[src/rtl/ej32_fetch.sv]
// ej32_fetch: bytecode instruction fetcher for the eJ32 core.
//
// Reads the program byte stream from a byte-wide instruction memory with a
// single-cycle read latency. Each opcode is classified by its operand count
// (JVM opcodes plus the FVM extensions 'hca-'hd1). The opcode and its operand
// bytes are collected into one instruction, which is presented to the decoder
// over a valid/ready handshake. A redirect from execute (jmp) restarts the
// byte stream at jmp_a from any state.
//
// Ports:
//   clk, rst            system clock, asynchronous active-high reset
//   mem_a, mem_rd       byte address and read strobe to instruction memory
//   mem_di              read data, valid one cycle after mem_rd
//   jmp, jmp_a          redirect request and target pc
//   op_valid, op_ready  instruction handshake towards the decoder
//   op, opd             opcode byte, operand bytes (big-endian, zero-extended)
//   op_pc, op_len       opcode address, operand byte count (0-4)
//   op_err              unsupported opcode; fetch halts after it is consumed
//
// Optional build macro EJ32_FETCH_STAT_EN adds op_cnt, a 32-bit count of
// completed handshakes (cleared only by rst).
module ej32_fetch #(
  parameter logic [16:0] RST_PC  = 17'h0,
  parameter int unsigned MEM_LAT = 1
) (
  input  logic        clk,
  input  logic        rst,
  output logic [16:0] mem_a,
  output logic        mem_rd,
  input  logic [7:0]  mem_di,
  input  logic        jmp,
  input  logic [16:0] jmp_a,
  output logic        op_valid,
  input  logic        op_ready,
  output logic [7:0]  op,
  output logic [31:0] opd,
  output logic [16:0] op_pc,
  output logic [2:0]  op_len,
  output logic        op_err
`ifdef EJ32_FETCH_STAT_EN
  ,
  output logic [31:0] op_cnt
`endif
);

  // Opcodes with one-off operand counts.
  localparam logic [7:0] OpBipush     = 8'h10;
  localparam logic [7:0] OpSipush     = 8'h11;
  localparam logic [7:0] OpLdc        = 8'h12;
  localparam logic [7:0] OpLdcW       = 8'h13;
  localparam logic [7:0] OpLdc2W      = 8'h14;
  localparam logic [7:0] OpIinc       = 8'h84;
  localparam logic [7:0] OpRet        = 8'ha9;
  localparam logic [7:0] OpTableSw    = 8'haa;
  localparam logic [7:0] OpLookupSw   = 8'hab;
  localparam logic [7:0] OpInvokeIf   = 8'hb9;
  localparam logic [7:0] OpInvokeDyn  = 8'hba;
  localparam logic [7:0] OpNew        = 8'hbb;
  localparam logic [7:0] OpNewArray   = 8'hbc;
  localparam logic [7:0] OpANewArray  = 8'hbd;
  localparam logic [7:0] OpCheckCast  = 8'hc0;
  localparam logic [7:0] OpInstanceOf = 8'hc1;
  localparam logic [7:0] OpWide       = 8'hc4;
  localparam logic [7:0] OpMultiANew  = 8'hc5;
  localparam logic [7:0] OpIfNull     = 8'hc6;
  localparam logic [7:0] OpIfNonNull  = 8'hc7;
  localparam logic [7:0] OpGotoW      = 8'hc8;
  localparam logic [7:0] OpJsrW       = 8'hc9;
  localparam logic [7:0] OpDonext     = 8'hca;
  localparam logic [7:0] OpLdi        = 8'hcb;
  localparam logic [7:0] OpExt        = 8'hcf;

  typedef enum logic [2:0] {
    StIssue,
    StOp,
    StOpd,
    StOut,
    StHalt
  } state_e;

  state_e      state_q;
  logic [16:0] pc_q;
  logic [2:0]  cnt_q;

  logic [2:0]  dec_len;
  logic        dec_err;

  // The read pipeline below assumes data returns exactly one cycle after mem_rd.
  a_mem_lat: assert property (@(posedge clk) MEM_LAT == 1);

  // Operand count of the byte currently on mem_di (only meaningful in StOp).
  always_comb begin
    dec_len = 3'd0;
    dec_err = 1'b0;
    case (mem_di) inside
      OpBipush, OpLdc, [8'h15:8'h19], [8'h36:8'h3a], OpRet, OpNewArray, OpExt:
        dec_len = 3'd1;
      OpSipush, OpLdcW, OpLdc2W, OpIinc, [8'h99:8'ha8], [8'hb2:8'hb8], OpNew,
      OpANewArray, OpCheckCast, OpInstanceOf, OpIfNull, OpIfNonNull, OpDonext:
        dec_len = 3'd2;
      OpMultiANew:
        dec_len = 3'd3;
      OpInvokeIf, OpInvokeDyn, OpGotoW, OpJsrW, OpLdi:
        dec_len = 3'd4;
      OpTableSw, OpLookupSw, OpWide, [8'hd2:8'hff]:
        dec_err = 1'b1;
      default: ;
    endcase
  end

  // Memory requests come straight from the state so that data for a read
  // issued in this cycle is on mem_di in the next one. A redirect suppresses
  // the read since its data would be discarded anyway.
  always_comb begin
    mem_a  = pc_q;
    mem_rd = 1'b0;
    if (!rst && !jmp) begin
      case (state_q)
        StIssue: mem_rd = 1'b1;
        StOp:    mem_rd = !dec_err && (dec_len != 3'd0);
        StOpd:   mem_rd = (cnt_q > 3'd1);
        default: mem_rd = 1'b0;
      endcase
    end
  end

  always_ff @(posedge clk or posedge rst) begin
    if (rst) begin
      state_q  <= StIssue;
      pc_q     <= RST_PC;
      cnt_q    <= 3'd0;
      op_valid <= 1'b0;
      op       <= 8'h00;
      opd      <= 32'h0;
      op_pc    <= 17'h0;
      op_len   <= 3'd0;
      op_err   <= 1'b0;
    end else if (jmp) begin
      // Redirect wins over everything, including a handshake in this cycle.
      state_q  <= StIssue;
      pc_q     <= jmp_a;
      cnt_q    <= 3'd0;
      op_valid <= 1'b0;
      opd      <= 32'h0;
      op_err   <= 1'b0;
    end else begin
      case (state_q)
        StIssue: begin
          pc_q    <= pc_q + 17'd1;
          state_q <= StOp;
        end
        StOp: begin
          op     <= mem_di;
          op_pc  <= pc_q - 17'd1;
          op_len <= dec_len;
          op_err <= dec_err;
          opd    <= 32'h0;
          if (dec_err || dec_len == 3'd0) begin
            op_valid <= 1'b1;
            state_q  <= StOut;
          end else begin
            pc_q    <= pc_q + 17'd1;
            cnt_q   <= dec_len;
            state_q <= StOpd;
          end
        end
        StOpd: begin
          opd   <= {opd[23:0], mem_di};
          cnt_q <= cnt_q - 3'd1;
          if (cnt_q > 3'd1) begin
            pc_q <= pc_q + 17'd1;
          end else begin
            op_valid <= 1'b1;
            state_q  <= StOut;
          end
        end
        StOut: begin
          if (op_ready) begin
            op_valid <= 1'b0;
            opd      <= 32'h0;
            state_q  <= op_err ? StHalt : StIssue;
          end
        end
        StHalt: ;
        default: state_q <= StIssue;
      endcase
    end
  end

`ifdef EJ32_FETCH_STAT_EN
  // Counts consumed instructions, including one consumed alongside a redirect.
  always_ff @(posedge clk or posedge rst) begin
    if (rst) begin
      op_cnt <= 32'h0;
    end else if (op_valid && op_ready) begin
      op_cnt <= op_cnt + 32'd1;
    end
  end
`endif

endmodule
[config.mk]
export PLATFORM = ihp-sg13g2
export DESIGN_NAME = ej32_fetch
export DESIGN_NICKNAME = d
export VERILOG_FILES = /design/src/rtl/ej32_fetch.sv
export SDC_FILE = /design/constraint.sdc
export NUM_CORES = 1
export LEC_CHECK = 0
export BUFFER_PORTS_ARGS = -buffer_cell sg13g2_buf_4
export CAP_MARGIN = 20
export CORE_UTILIZATION = 50
export CTS_BUF_LIST = sg13g2_buf_16
export DETAILED_ROUTE_END_ITERATION = 12
export GPL_TIMING_DRIVEN = 1
export PLACE_DENSITY = 0.75
export SLEW_MARGIN = 20
export SYNTH_ARGS = -nofsm -noshare
export SYNTH_HDL_FRONTEND = slang
export SYNTH_SLANG_ARGS = --single-unit
[constraint.sdc]
create_clock -name clk -period 3.6 [get_ports clk]
set_input_delay 0.54 -clock clk [delete_from_list [all_inputs] [get_ports clk]]
set_output_delay 0.54 -clock clk [all_outputs]
set_load 0.05 [all_outputs]
# ---- After elaboration in Yosys (flattened, before gate mapping)
# Index checks and enable logic that the tools add are counted.
dict set report word_totals {
  in_bits 29
  output_inout_bits 80
  regBits 85
  word_cells 121
}
dict set report classes {
  bitwise_logic 1
  n_mux 34
  eq_ne 35
  addsub 3
  reduce_logical 28
  magnitude_cmp 11
}
# cell n
set ops {}
lappend ops {{8-bit == test, second input constant} 20}
lappend ops {{32-bit one-hot mux with 3 select lines} 1}
lappend ops {{32-bit two-way mux} 2}
lappend ops {{17-bit two-way mux} 3}
lappend ops {{17-bit one-hot mux with 3 select lines} 1}
lappend ops {{8-bit by 5-bit == test with 1-bit output, second input constant} 5}
lappend ops {{3-bit two-way mux} 10}
lappend ops {{8-bit >= comparator, second input constant} 3}
lappend ops {{8-bit <= comparator, second input constant} 3}
lappend ops {{17-bit by 1-bit adder with 17-bit output, second input constant} 1}
lappend ops {{17-bit by 1-bit subtractor with 17-bit output, second input constant} 1}
lappend ops {{3-bit != test, second input constant} 5}
lappend ops {{3-bit one-hot mux with 5 select lines} 1}
lappend ops {{1-bit two-way mux} 13}
lappend ops {{13-bit OR reduction} 1}
lappend ops {{8-bit by 5-bit >= comparator with 1-bit output, second input constant} 1}
lappend ops {{8-bit by 6-bit >= comparator with 1-bit output, second input constant} 1}
lappend ops {{8-bit by 5-bit <= comparator with 1-bit output, second input constant} 1}
lappend ops {{8-bit by 6-bit <= comparator with 1-bit output, second input constant} 1}
lappend ops {{4-bit nonzero test} 2}
lappend ops {{1-bit logical AND} 7}
lappend ops {{7-bit OR reduction} 1}
lappend ops {{3-bit by 2-bit == test with 1-bit output, second input constant} 2}
lappend ops {{3-bit logical NOT} 2}
lappend ops {{other kinds (17)} 24}

# ---- Depth between registers and ports, before layout
# Gate-level depths: netlist of run 1.
dict set report depth {
  depth_word 12
  depth_mapped 11
  ltp_nobuf 7
}

# ---- Worst setup path before layout of run 1
# No wires, ideal clock.
dict set report synth_timing {
  kind {input-to-output}
  from {input mem_di[6]}
  to {output mem_rd}
  cell_stages 10
  t_required_ps 3060
  path_buffers 4
  slack_ps 1026
  t_arrival_ps 2034
  cell_sequence {buf_8 nor2b_1 and4_1 a21o_1 a221oi_1 buf_4 and3_1 buf_8 buf_8 nor4_1}
}
dict set report synth_between {
  elab_chain_cells 12
  word_cells_on_any_way 58
  classes_between {order compare: 10; eq/ne: 25; mux: 11; reduce/logical: 12}
}
# item line
set synth_rtl {}
lappend synth_rtl {{start: declaration} 30} ;# input logic [7:0] mem_di,
lappend synth_rtl {{8-bit >= comparator (no source line) or 8-bit <= comparator (tied branches)} n/a}
lappend synth_rtl {{1-bit logical AND (no source line)} n/a}
lappend synth_rtl {{4-bit OR reduction} 95} ;# case (mem_di) inside
lappend synth_rtl {{1-bit two-way mux (5 in series)} 95}
lappend synth_rtl {{1-bit logical NOT} 120} ;# StOp: mem_rd = !dec_err && (dec_len != 3'd0);
lappend synth_rtl {{1-bit logical AND (*)} 120}
lappend synth_rtl {{1-bit one-hot mux with 3 select lines (*)} 118} ;# case (state_q)
lappend synth_rtl {{1-bit two-way mux (*)} 117} ;# if (!rst && !jmp) begin
lappend synth_rtl {{end: declaration} 29} ;# output logic mem_rd,
# Every way passes the cells marked *; elsewhere a longest branch is shown, timed or not.

# ---- Worst setup path in the final report of run 1
dict set report layout_timing {
  from {input mem_di[1]}
  to {output mem_rd}
}
# Same word-level chain as after synthesis.

==> metrics.md, run 1 <==
| Metric | Value |
|---|---|
| Failing checks | `max-fanout violations` |
| CP top delay family | `compound AO/OA/AOI/OAI gates` |
| Final worst path period share | `68.3%` |
| Ys Warns | `1` |
| GRT Util Overall | `8.87%` |
| Wire per inst | `26.0 um` |
| Initial drt markers | `285` |
| N_diodes | `0` |
| Clk root buf | `buf_16` |
| Syn Nets | `556` |
| # H-tree levels | `4` |
| Tap cell count | `0` |
| Total Wirelength | `17500 um` |
| Tmin final | `2.46 ns` |
| Pwr dens | `357 mW/mm^2` |
| Vias/cell | `6.30` |
| Die X | `166 um` |
| Critical Path Stages | `9` |
| Slew @ Worst Pin | `0.395 ns` |
| Die ar. | `0.0275 mm^2` |
| Gr busiest metal | `Metal2` |
| Yosys top cell area share | `48.8%` |
| WHS Path Cells | `2` |
| Storage element area | `0.00416 mm^2` |
| Cell Area, Placed | `0.00985 mm^2` |
| Metal2 Resource Use GR | `23.8%` |
| Yosys reg bits | `85` |
| Max-slew violation count | `0` |
| Arr. time, crit path | `1.92 ns` |
| CTS sink cnt | `85` |
| CP peak stage delay | `0.36 ns` |
| Maximum operating frequency | `407 MHz` |
| Worst setup SP type | `input pin` |
| Mapped Avg Cell Area | `16.2 um^2` |
| Pre-Repair DR Iteration Count | `4` |
| Setup Buffers After CTS | `0` |
| Maximum vdd drop | `0.00640 V` |
| Port bufs | `108` |
| Cts hold-fix bufs | `0` |
| CP cell instances | `buf_4 -> buf_1 -> inv_1 -> o21ai_1 -> o21ai_1 -> a221oi_1 -> and3_1 -> nor4_1 -> buf_4` |
| Grt ovf | `0` |
| Initial antenna violation count | `0` |
| Synth top area cells | `dfrbpq_1, a22oi_1, o21ai_1` |
| Worst rel slew slack | `84.2%` |
| Buffer depth of the longest clock path | `2` |
| Final nets | `692` |
| Metal3 Use GR | `12.8%` |
| Crit Path Category | `input pin to output pin` |
| Ys flop type | `dfrbpq_1` |
| Max cap viols | `0` |
| Synth area leader | `dfrbpq_1` |
| Crit. End Element | `output pin` |
| Max-fanout violation count | `1` |
| Setup TNS | `0 ns` |
| Number of global-route vias before repair | `4199` |
| Residual DRC count | `0` |
| Crit path max fanout | `8` |
| First-pass GRT wire length | `28500 um` |
| CTS resizes | `0` |
| CTS Buf Count | `17` |
| CTS tree | `done` |
| Via count | `4234` |
| Die Ht | `166 um` |
| R2R cell count | `9` |
| Post-Syn Area | `0.00854 mm^2` |
| Clock Skew | `0.00852 ns` |
| Buf/Inv on CP | `4` |
| Area of the multi-input gates | `0.00341 mm^2` |
| Num ports | `109` |
| GPL Wtd Cong | `0.523` |
| Design area | `0.0107 mm^2` |
| Worst-Skew Late Latency | `0.22 ns` |
| Antenna-violating nets left | `0` |
| Core ar. | `0.0167 mm^2` |
| Share of layout cells above drive strength 1 | `20.4%` |
| Largest net degree at the start of global routing | `17` |
| Syn-to-layout area delta | `25.1%` |
| Synth cell types | `35` |
| Slowest-stage cell, CP | `a221oi_1` |
| RSZ-0062 raised after global routing | `false` |
| # setup viols final | `0` |
| Post-synthesis sequential area ratio | `48.8%` |
| Hold Crit Class | `flip-flop to flip-flop` |
| Leak Pwr | `466 nW` |
| DP HPWL | `13600 um` |
| Outcome | `finished with violations` |
| Total of fill cells in the finished design | `805` |
| Final hold vios | `0` |
| Cells after synthesis | `527` |
| Metal4 Track Usage GR | `0.231%` |
| CTS clock-pin slew for the worst setup and hold paths | `0.02 ns` |
| Std cell rows | `34` |
| Starting Density | `51.1%` |
| Data required time at the worst endpoint | `3.06 ns` |
-- where the power goes --
| group | switching [mW] | internal [mW] | total, mW |
|---|---|---|---|
| clock network | 0.305 | 0.690 | 0.995 |
| registers | 0.131 | 1.59 | 1.72 |
| logic | 0.703 | 0.390 | 1.09 |
-- Yosys cell counts, types with 7 or more instances --
library cell,instances
dfrbpq_1,85
inv_1,55
o21ai_1,51
nand2_1,48
a22oi_1,47
nand3_1,25
buf_1,24
nor2_1,24
nor2b_1,17
nand4_1,13
nor3_1,13
a21oi_1,12
buf_8,12
xnor2_1,10
and2_1,8
and3_1,8
nor4_1,7
-- final cells by class --
type | count | share of cell area [%]
inverter | 55 | 2.80
sequential | 85 | 39.0
clock inverter | 11 | 0.561
timing repair buffer | 165 | 18.5
multi-input combinational | 339 | 31.9
clock buffer | 17 | 7.22
-- path summary, 6_finish.rpt --
check	end	slack (ns)	from
min in group asynchronous	state_q[2]$_DFFE_PP0P_	0.70	rst
max in group asynchronous	op[7]$_DFFE_PP0P_	2.11	rst
max	mem_rd	1.14	mem_di[1]
min reg2reg	op_pc[9]$_DFFE_PP0P_	0.28	op_pc[9]$_DFFE_PP0P_
max reg2reg	mem_a[4]$_DFFE_PP0P_	1.74	state_q[2]$_DFFE_PP0P_
min	op_pc[9]$_DFFE_PP0P_	0.28	op_pc[9]$_DFFE_PP0P_
-- tightest hold or removal path: cells and delay by family, from the launching register on --
kind / cells / cell delay, ns
simple gates: 1 / 0.04
compound gates: 1 / 0.04
flops: 1 / 0.17
-- metrics by stage --
| stage | cells | hold WS (ns) | utilization [%] | setup WS, ns | total power, mW |
|---|---|---|---|---|---|
| final | 672 | 0.285 | 63.9 | 1.14 | 3.81 |
| after global routing | 672 | 0.295 | 63.9 | 0.976 | 3.97 |
| after CTS | 672 | 0.286 | 63.9 | 1.16 | 3.84 |
| after detailed placement | 644 | 0.280 | 58.9 | 1.15 | 2.83 |
| after global placement | 644 | 0.276 | 58.9 | 1.23 | 2.81 |
| after floorplan | 527 | 0.293 | - | 1.03 | 2.50 |
-- flip-flops by register name (all words and copies together) (netlist names) --
name	count
state_q	3
cnt_q	3
op_pc	17
op_valid	1
op_len	3
op_err	1
op	8
mem_a	17
opd	32
-- cell families (layout without fill, tap and decap cells) --
| logic type | Yosys count | count (layout) | synth area share (%) |
|---|---|---|---|
| and+or+nand+nor | 199 | 199 | 22.0 |
| AOI/OAI and AO/OA | 119 | 119 | 14.1 |
| buffers and inverters | 103 | 248 | 11.4 |
| DFF | 85 | 85 | 48.8 |
| xor gates and xnor gates | 16 | 16 | 2.72 |
| muxes | 5 | 5 | 1.06 |
-- routing by layer --
metal | share of wire (%) | up-vias | routed length [um]
Metal4 | 3.9 | 2 | 689
Metal3 | 42 | 124 | 7410
Metal1 | - | 2163 | -
Metal2 | 54 | 1945 | 9370
Metal5 | 0.023 | - | 4
-- cell usage in the layout (no fill, tap or decap), drive strengths merged, types with 8 or more instances in the layout --
cell and instances:
and3 8, a22oi 47, a21oi 12, o21ai 51, inv 66, nor3 14
nor2b 19, nor4 11, buf 182, xnor2 10, and2 8, nand3 25
nand2 48, nor2 28, dfrbpq 85, nand4 13
Note: power is estimated with default switching activity, not from simulation.
==> inputs of run 2 (changes only) <==
- ABC_AREA: default -> 1
- PLACE_DENSITY: 0.75 -> 0.79
- clock period: 3.6 -> 2.2 ns (I/O delays scaled with it)
==> run 2 against run 1 <==
The run still ends with max-fanout violations unresolved. Sequential cell count is the same. Combinational power grew 110%. Global-route usage increased by 0.29 points. Via count down 2.2%. Setup slack worse by 0.91 ns. Final area fell by 1.6%. Die area decreased by 4.5%. Clock skew up 0.012 ns. Total power increased by 81%. Register-to-register slack got worse by 1.4 ns. Synthesized cell count up 2.1%. Hold slack improved by 0.0070 ns. Highest routed layer is now Metal4.
==> metrics.md, run 2 <==
| Metric | Value |
|---|---|
| Outcome | `finished with violations` |
| Failing checks | `max-fanout violations` |
| First-pass GRT wire length | `27900 um (-2.4%)` |
| CTS Buf Count | `17 (unchanged)` |
| Count leader, synth | `nand2_1` |
| Arr. time, crit path | `1.63 ns (-0.29 ns)` |
| N_diodes | `0 (unchanged)` |
| DP HPWL | `13500 um (-0.59%)` |
| GPL Wtd Cong | `0.487 (-6.8%)` |
| Final worst path period share | `89.3%` |
| Maximum operating frequency | `509 MHz` |
| Yosys top cell area share | `51.7% (+2.9 points)` |
| Syn-to-layout area delta | `30.4%` |
| Yosys reg bits | `85 (unchanged)` |
| Initial antenna violation count | `0 (unchanged)` |
| Synth area leader | `dfrbpq_1` |
| Die X | `162 um (-2.3%)` |
| Antenna-violating nets left | `0 (unchanged)` |
| GRT Util Overall | `9.16% (+0.29 points)` |
| Crit path max fanout | `6 (-2)` |
| Data required time at the worst endpoint | `1.87 ns (-1.19 ns)` |
| Number of global-route vias before repair | `4210 (+0.26%)` |
| Clock Skew | `0.0205 ns (+0.0120 ns)` |
| Flip-flop count of the largest register after layout | `32 (unchanged)` |
| Final nets | `715 (+3.3%)` |
| Wire per inst | `24.9 um (-4.3%)` |
| CTS tree | `done` |
| Pwr dens | `655 mW/mm^2 (+84%)` |
| Setup Buffers After CTS | `0 (unchanged)` |
| Slew @ Worst Pin | `0.266 ns (-0.129 ns)` |
| RSZ-0062 raised after global routing | `false` |
| Setup TNS | `0 ns (unchanged)` |
| Largest net degree at the start of global routing | `17 (unchanged)` |
| Final Non-Filler Cells | `695 (+3.4%)` |
| Buffer depth of the longest clock path | `2 (unchanged)` |
| CP top delay family | `simple AND/OR/NAND/NOR gates` |
| Tmin final | `1.96 ns` |
| Most common cell after layout, fill and taps aside | `buf_4` |
| Max-fanout violation count | `1 (unchanged)` |
| Total Wirelength | `17300 um (-1.0%)` |
| Starting Density | `51.1% (+0.061 points)` |
| Mapped Avg Cell Area | `15.0 um^2 (-7.6%)` |
| # H-tree levels | `4 (unchanged)` |
| Max-slew violation count | `0 (unchanged)` |
| Slowest-stage cell, CP | `nand3_1` |
| Worst setup SP type | `input pin` |
| Ys Warns | `1 (unchanged)` |
| Cts hold-fix bufs | `0 (unchanged)` |
| Syn Nets | `567 (+2.0%)` |
| Hold path endpoint | `op_pc[6]$_DFFE_PP0P_` |
| Worst reg2reg startpoint | `mem_a[0]$_DFFE_PP0P_` |
| CTS resizes | `0 (unchanged)` |
| Most frequent cells after synthesis | `nand2_1, dfrbpq_1, o21ai_1, inv_1, nor2_1` |
| CTS sink cnt | `85 (unchanged)` |
| Critical Path Stages | `13 (+4)` |
| Initial drt markers | `331 (+16%)` |
| Std cell rows | `33 (-2.9%)` |
| CTS clock-pin slew for the worst setup and hold paths | `0.02 ns (about the same)` |
| Critical R2R Capture | `mem_a[15]$_DFFE_PP0P_` |
| Post-Syn Area | `0.00805 mm^2 (-5.7%)` |
| Placed cells | `667 (+3.6%)` |
| Core ar. | `0.0157 mm^2 (-5.8%)` |
| Most used cell, CP | `nand2_1` |
| Synth cell types | `27 (-23%)` |
| Buf/Inv on CP | `3 (-1)` |
| Port bufs | `108 (unchanged)` |
| Final hold vios | `0 (unchanged)` |
| Pre-Repair DR Iteration Count | `4 (unchanged)` |
| Tap cell count | `0 (unchanged)` |
| Share of layout cells above drive strength 1 | `20.4% (+0.045 points)` |
| Worst rel slew slack | `89.4% (+5.2 points)` |
| Die ar. | `0.0262 mm^2 (-4.5%)` |
| R2R cell count | `11 (+2)` |
| Leak Pwr | `410 nW (-12%)` |
| Max cap viols | `0 (unchanged)` |
| CP cell instances | `buf_4 -> inv_1 -> nand3_1 -> nor2_1 -> nand2_1 -> nand2_1 -> nand3_1 -> nand3_1 -> nor2_1 -> nand2_1 -> nand2_1 -> a21oi_1 -> buf_4` |
| Crit. End Element | `output pin` |
| Slack of the worst reg-to-reg path | `0.31 ns (-1.43 ns)` |
| Ys flop type | `dfrbpq_1` |
| # setup viols final | `0 (unchanged)` |
| Clk root buf | `buf_16` |
| Grt ovf | `0 (unchanged)` |
| Hold Crit Class | `flip-flop to flip-flop` |
| Num ports | `109 (unchanged)` |
| Synth top area cells | `dfrbpq_1, nand2_1, o21ai_1` |
| Worst-Skew Late Latency | `0.22 ns (about the same)` |
| Vias/cell | `5.96 (-5.5%)` |
| Largest reg by FF count | `opd` |
| Die Ht | `162 um (-2.3%)` |
| WHS Path Cells | `2 (unchanged)` |
| Most frequent cells in the layout | `buf_4, nand2_1, dfrbpq_1` |
| Residual DRC count | `0 (unchanged)` |
| Worst Hold Launch | `op_pc[6]$_DFFE_PP0P_` |
| Crit Path Category | `input pin to output pin` |
| Maximum vdd drop | `0.0132 V (+110%)` |
| Cells after synthesis | `538 (+2.1%)` |
| Crit path from | `mem_di[6]` |
| Via count | `4140 (-2.2%)` |
| Post-synthesis sequential area ratio | `51.7% (+2.9 points)` |
| CP peak stage delay | `0.20 ns (-0.16 ns)` |
## run 2: cell types whose count changed after synthesis, moves of 9 or more
cell,before,now
nor3_1,13,4
nand2_1,48,90
a21oi_1,12,53
a22oi_1,47,5
nor2_1,24,54
a21o_1,3,12
nor2b_1,17,4
o21ai_1,51,67
## run 2: where the power goes
group	switching, mW	internal, mW
Combinational	1.44	0.800
Sequential	0.272	2.73
Clock	0.508	1.13
## run 2: kinds of logic after synthesis
group,count (synthesis),share of synthesized area [%]
flops,85,51.7
simple gates,215,21.9
compound gates,137,16.1
mux,4,0.924
buf+inv,90,8.16
xor+xnor,7,1.26
## run 2: cell type report
class / instances / area (um^2)
inverters: 61 / 337
flip-flops and latches: 85 / 4160
clock buffers: 17 / 771
multi-input cells: 363 / 3230
repair buffers: 158 / 1940
clock inverters: 11 / 59.9
fillers: 776 / 5240
## run 2: worst max-delay path by stage
stage	endpoint
floorplan	cnt_q[0]$_DFFE_PP0P_
global placement	mem_a[3]$_DFFE_PP0P_
global route	mem_rd
CTS	mem_rd
finish	mem_rd
detailed placement	mem_a[6]$_DFFE_PP0P_
## run 2: worst min-delay path: cells and delay by family (launching register included)
| kind | cells | cell delay [ns] |
|---|---|---|
| flip-flops | 1 | 0.17 |
| buffers and inverters | 1 | 0.03 |
| AO/OA/AOI/OAI | 1 | 0.05 |
## run 2: per-layer routing
layer | vias to the layer above | routed length [um] | share of wire (%) | GRT usage, %
Metal4 | 0 | 673 | 3.9 | 0.138
Metal3 | 138 | 6950 | 40 | 12.8
Metal2 | 1864 | 9670 | 56 | 25.2
Metal5 | - | 0 | 0 | 0
Metal1 | 2138 | - | - | -
## run 2: metrics by stage
stage	cell area [um^2]	util, %	worst slack (ns)	hold WS (ns)	power (mW)
final	10500	66.7	0.235	0.292	6.88
after global routing	10500	66.7	0.0630	0.265	7.19
after CTS	10500	66.7	0.246	0.288	6.92
after detailed placement	9670	61.4	0.209	0.284	5.26
after global placement	9670	61.4	0.305	0.280	5.22
after floorplan	8050	-	0.191	0.287	4.50
==> inputs of run 3 (changes only) <==
- ABC_AREA: 1 -> default
- PLACE_DENSITY: 0.79 -> 0.78
==> run 3 against run 2 <==
The flow still finishes with violations (max-fanout violations). Global-route usage is 0.32 points lower. Critical path depth is 4 lower. Clock power hardly changed. Largest cell class unchanged. Highest routed layer is now Metal5.
==> metrics.md, run 3 (synthesis results as in run 1) <==
| Metric | Value |
|---|---|
| Crit. End Element | `output pin` |
| Crit Path Category | `input pin to output pin` |
| Pre-Repair DR Iteration Count | `4 (unchanged)` |
| Crit path max fanout | `8 (+2)` |
| Grt ovf | `0 (unchanged)` |
| Metal4 Track Usage GR | `0.165% (+0.026 points)` |
| Die Ht | `166 um (+2.3%)` |
| CTS Buf Count | `17 (unchanged)` |
| GRT Util Overall | `8.84% (-0.32 points)` |
| CP top delay family | `simple AND/OR/NAND/NOR gates` |
| Worst rel slew slack | `87.2% (-2.2 points)` |
| Buf/Inv on CP | `3 (unchanged)` |
| Setup Buffers After CTS | `0 (unchanged)` |
| Slew @ Worst Pin | `0.321 ns (+0.0553 ns)` |
| # H-tree levels | `4 (unchanged)` |
| Initial drt markers | `242 (-27%)` |
| CTS clock-pin slew for the worst setup and hold paths | `0.02 ns (about the same)` |
| DP HPWL | `13700 um (+1.6%)` |
| GPL Wtd Cong | `0.534 (+9.5%)` |
| Outcome | `finished with violations` |
| Setup TNS | `0 ns (unchanged)` |
| Failing checks | `max-fanout violations` |
| Final hold vios | `0 (unchanged)` |
| Largest reg by FF count | `opd` |
| First-pass GRT wire length | `28500 um (+2.5%)` |
| Worst-Skew Late Latency | `0.22 ns (about the same)` |
| Residual DRC count | `0 (unchanged)` |
| Most used cell, CP | `buf_4` |
| Max-slew violation count | `0 (unchanged)` |
| Starting Density | `51.1% (-0.061 points)` |
| Largest net degree at the start of global routing | `17 (unchanged)` |
| Buffer depth of the longest clock path | `2 (unchanged)` |
| Total power | `6.23 mW (-9.5%)` |
| Share of layout cells above drive strength 1 | `20.7% (+0.28 points)` |
| CTS resizes | `0 (unchanged)` |
| Maximum vdd drop | `0.00973 V (-26%)` |
| Antenna-violating nets left | `0 (unchanged)` |
| Total of fill cells in the finished design | `818 (+5.4%)` |
| Gr busiest metal | `Metal2` |
| Max-fanout violation count | `1 (unchanged)` |
| Metal3 Use GR | `13.3% (+0.51 points)` |
| Cts hold-fix bufs | `0 (unchanged)` |
| Pwr dens | `581 mW/mm^2 (-11%)` |
| Tap cell count | `0 (unchanged)` |
| N_diodes | `0 (unchanged)` |
| Arr. time, crit path | `1.65 ns (+0.02 ns)` |
| Number of global-route vias before repair | `4284 (+1.8%)` |
| Most common cell after layout, fill and taps aside | `buf_4` |
| Flip-flop count of the largest register after layout | `32 (unchanged)` |
| Final nets | `696 (-2.7%)` |
| Tmin final | `1.98 ns (+0.0150 ns)` |
| CP cell instances | `buf_4 -> buf_1 -> xnor2_1 -> and4_1 -> a21o_1 -> a221oi_1 -> and3_1 -> nor4_1 -> buf_4` |
| Num ports | `109 (unchanged)` |
| Clk root buf | `buf_16` |
| RSZ-0062 raised after global routing | `false` |
| Slowest-stage cell, CP | `nor4_1` |
| Max cap viols | `0 (unchanged)` |
| Hold Crit Class | `input pin to flip-flop` |
| Via count | `4213 (+1.8%)` |
| Wire per inst | `26.0 um (+4.7%)` |
| Maximum operating frequency | `505 MHz (-0.76%)` |
| CTS tree | `done` |
| Final worst path period share | `90.0% (+0.68 points)` |
| Core ar. | `0.0167 mm^2 (+6.2%)` |
| Initial antenna violation count | `0 (unchanged)` |
| Die X | `166 um (+2.3%)` |
| CTS sink cnt | `85 (unchanged)` |
| Data required time at the worst endpoint | `1.87 ns (about the same)` |
| Worst setup SP type | `input pin` |
| Vias/cell | `6.23 (+4.6%)` |
| Port bufs | `108 (unchanged)` |
| Most frequent cells in the layout | `buf_4, dfrbpq_1, inv_1` |
| Total Wirelength | `17600 um (+1.8%)` |
| # setup viols final | `0 (unchanged)` |
| Syn-to-layout area delta | `25.5%` |
| Die ar. | `0.0275 mm^2 (+4.7%)` |
| CP peak stage delay | `0.22 ns (+0.02 ns)` |
| Clock Skew | `0.0163 ns (-0.00417 ns)` |
| Leak Pwr | `461 nW (+13%)` |
| Std cell rows | `34 (+3.0%)` |
| Metal2 Resource Use GR | `23.1% (-2.1 points)` |
[run 3: final timing paths]
path	end	slack, ns	depth (start not counted)	startpoint
setup / recovery	mem_rd	0.22	9	mem_di[1]
hold / removal	state_q[2]$_DFFE_PP0P_	0.26	2	jmp
setup reg to reg	mem_a[12]$_DFFE_PP0P_	0.39	9	state_q[2]$_DFFE_PP0P_
hold reg to reg	op_pc[0]$_DFFE_PP0P_	0.28	2	op_pc[0]$_DFFE_PP0P_
max in group asynchronous	op_pc[12]$_DFFE_PP0P_	1.13	5	rst
min in group asynchronous	state_q[0]$_DFFE_PP0P_	0.47	2	rst
[run 3: layout make-up]
class | count | area (um^2) | area share [%]
Clock buffer | 17 | 771 | 7.20
Multi-Input combinational cell | 339 | 3410 | 31.8
Timing Repair Buffer | 169 | 2020 | 18.8
Clock inverter | 11 | 59.9 | 0.559
Inverter | 55 | 299 | 2.79
Sequential cell | 85 | 4160 | 38.9
[run 3: metrics by stage]
stage	utilization [%]	instance area, um^2	setup WS (ns)	hold slack, ns	instances
6_report	64.1	10700	0.220	0.257	676
3_5_place_dp	59.1	9880	0.195	0.281	648
3_3_place_gp	59.1	9880	0.271	0.276	648
5_1_grt	64.1	10700	0.160	0.212	676
2_1_floorplan	-	8540	0.0460	0.293	527
4_1_cts	64.1	10700	0.240	0.251	676
[run 3: layer usage]
layer | part of all wire [%] | wire (um) | vias up
Metal1 | - | - | 2178
Metal2 | 53 | 9400 | 1903
Metal3 | 42 | 7480 | 129
Metal4 | 4.1 | 724 | 3
Metal5 | 0.034 | 6 | -
[run 3: report_power, final]
group / internal, mW / total [mW] / switching (mW)
Sequential: 2.60 / 2.81 / 0.210
Combinational: 0.642 / 1.80 / 1.15
Clock: 1.13 / 1.62 / 0.493
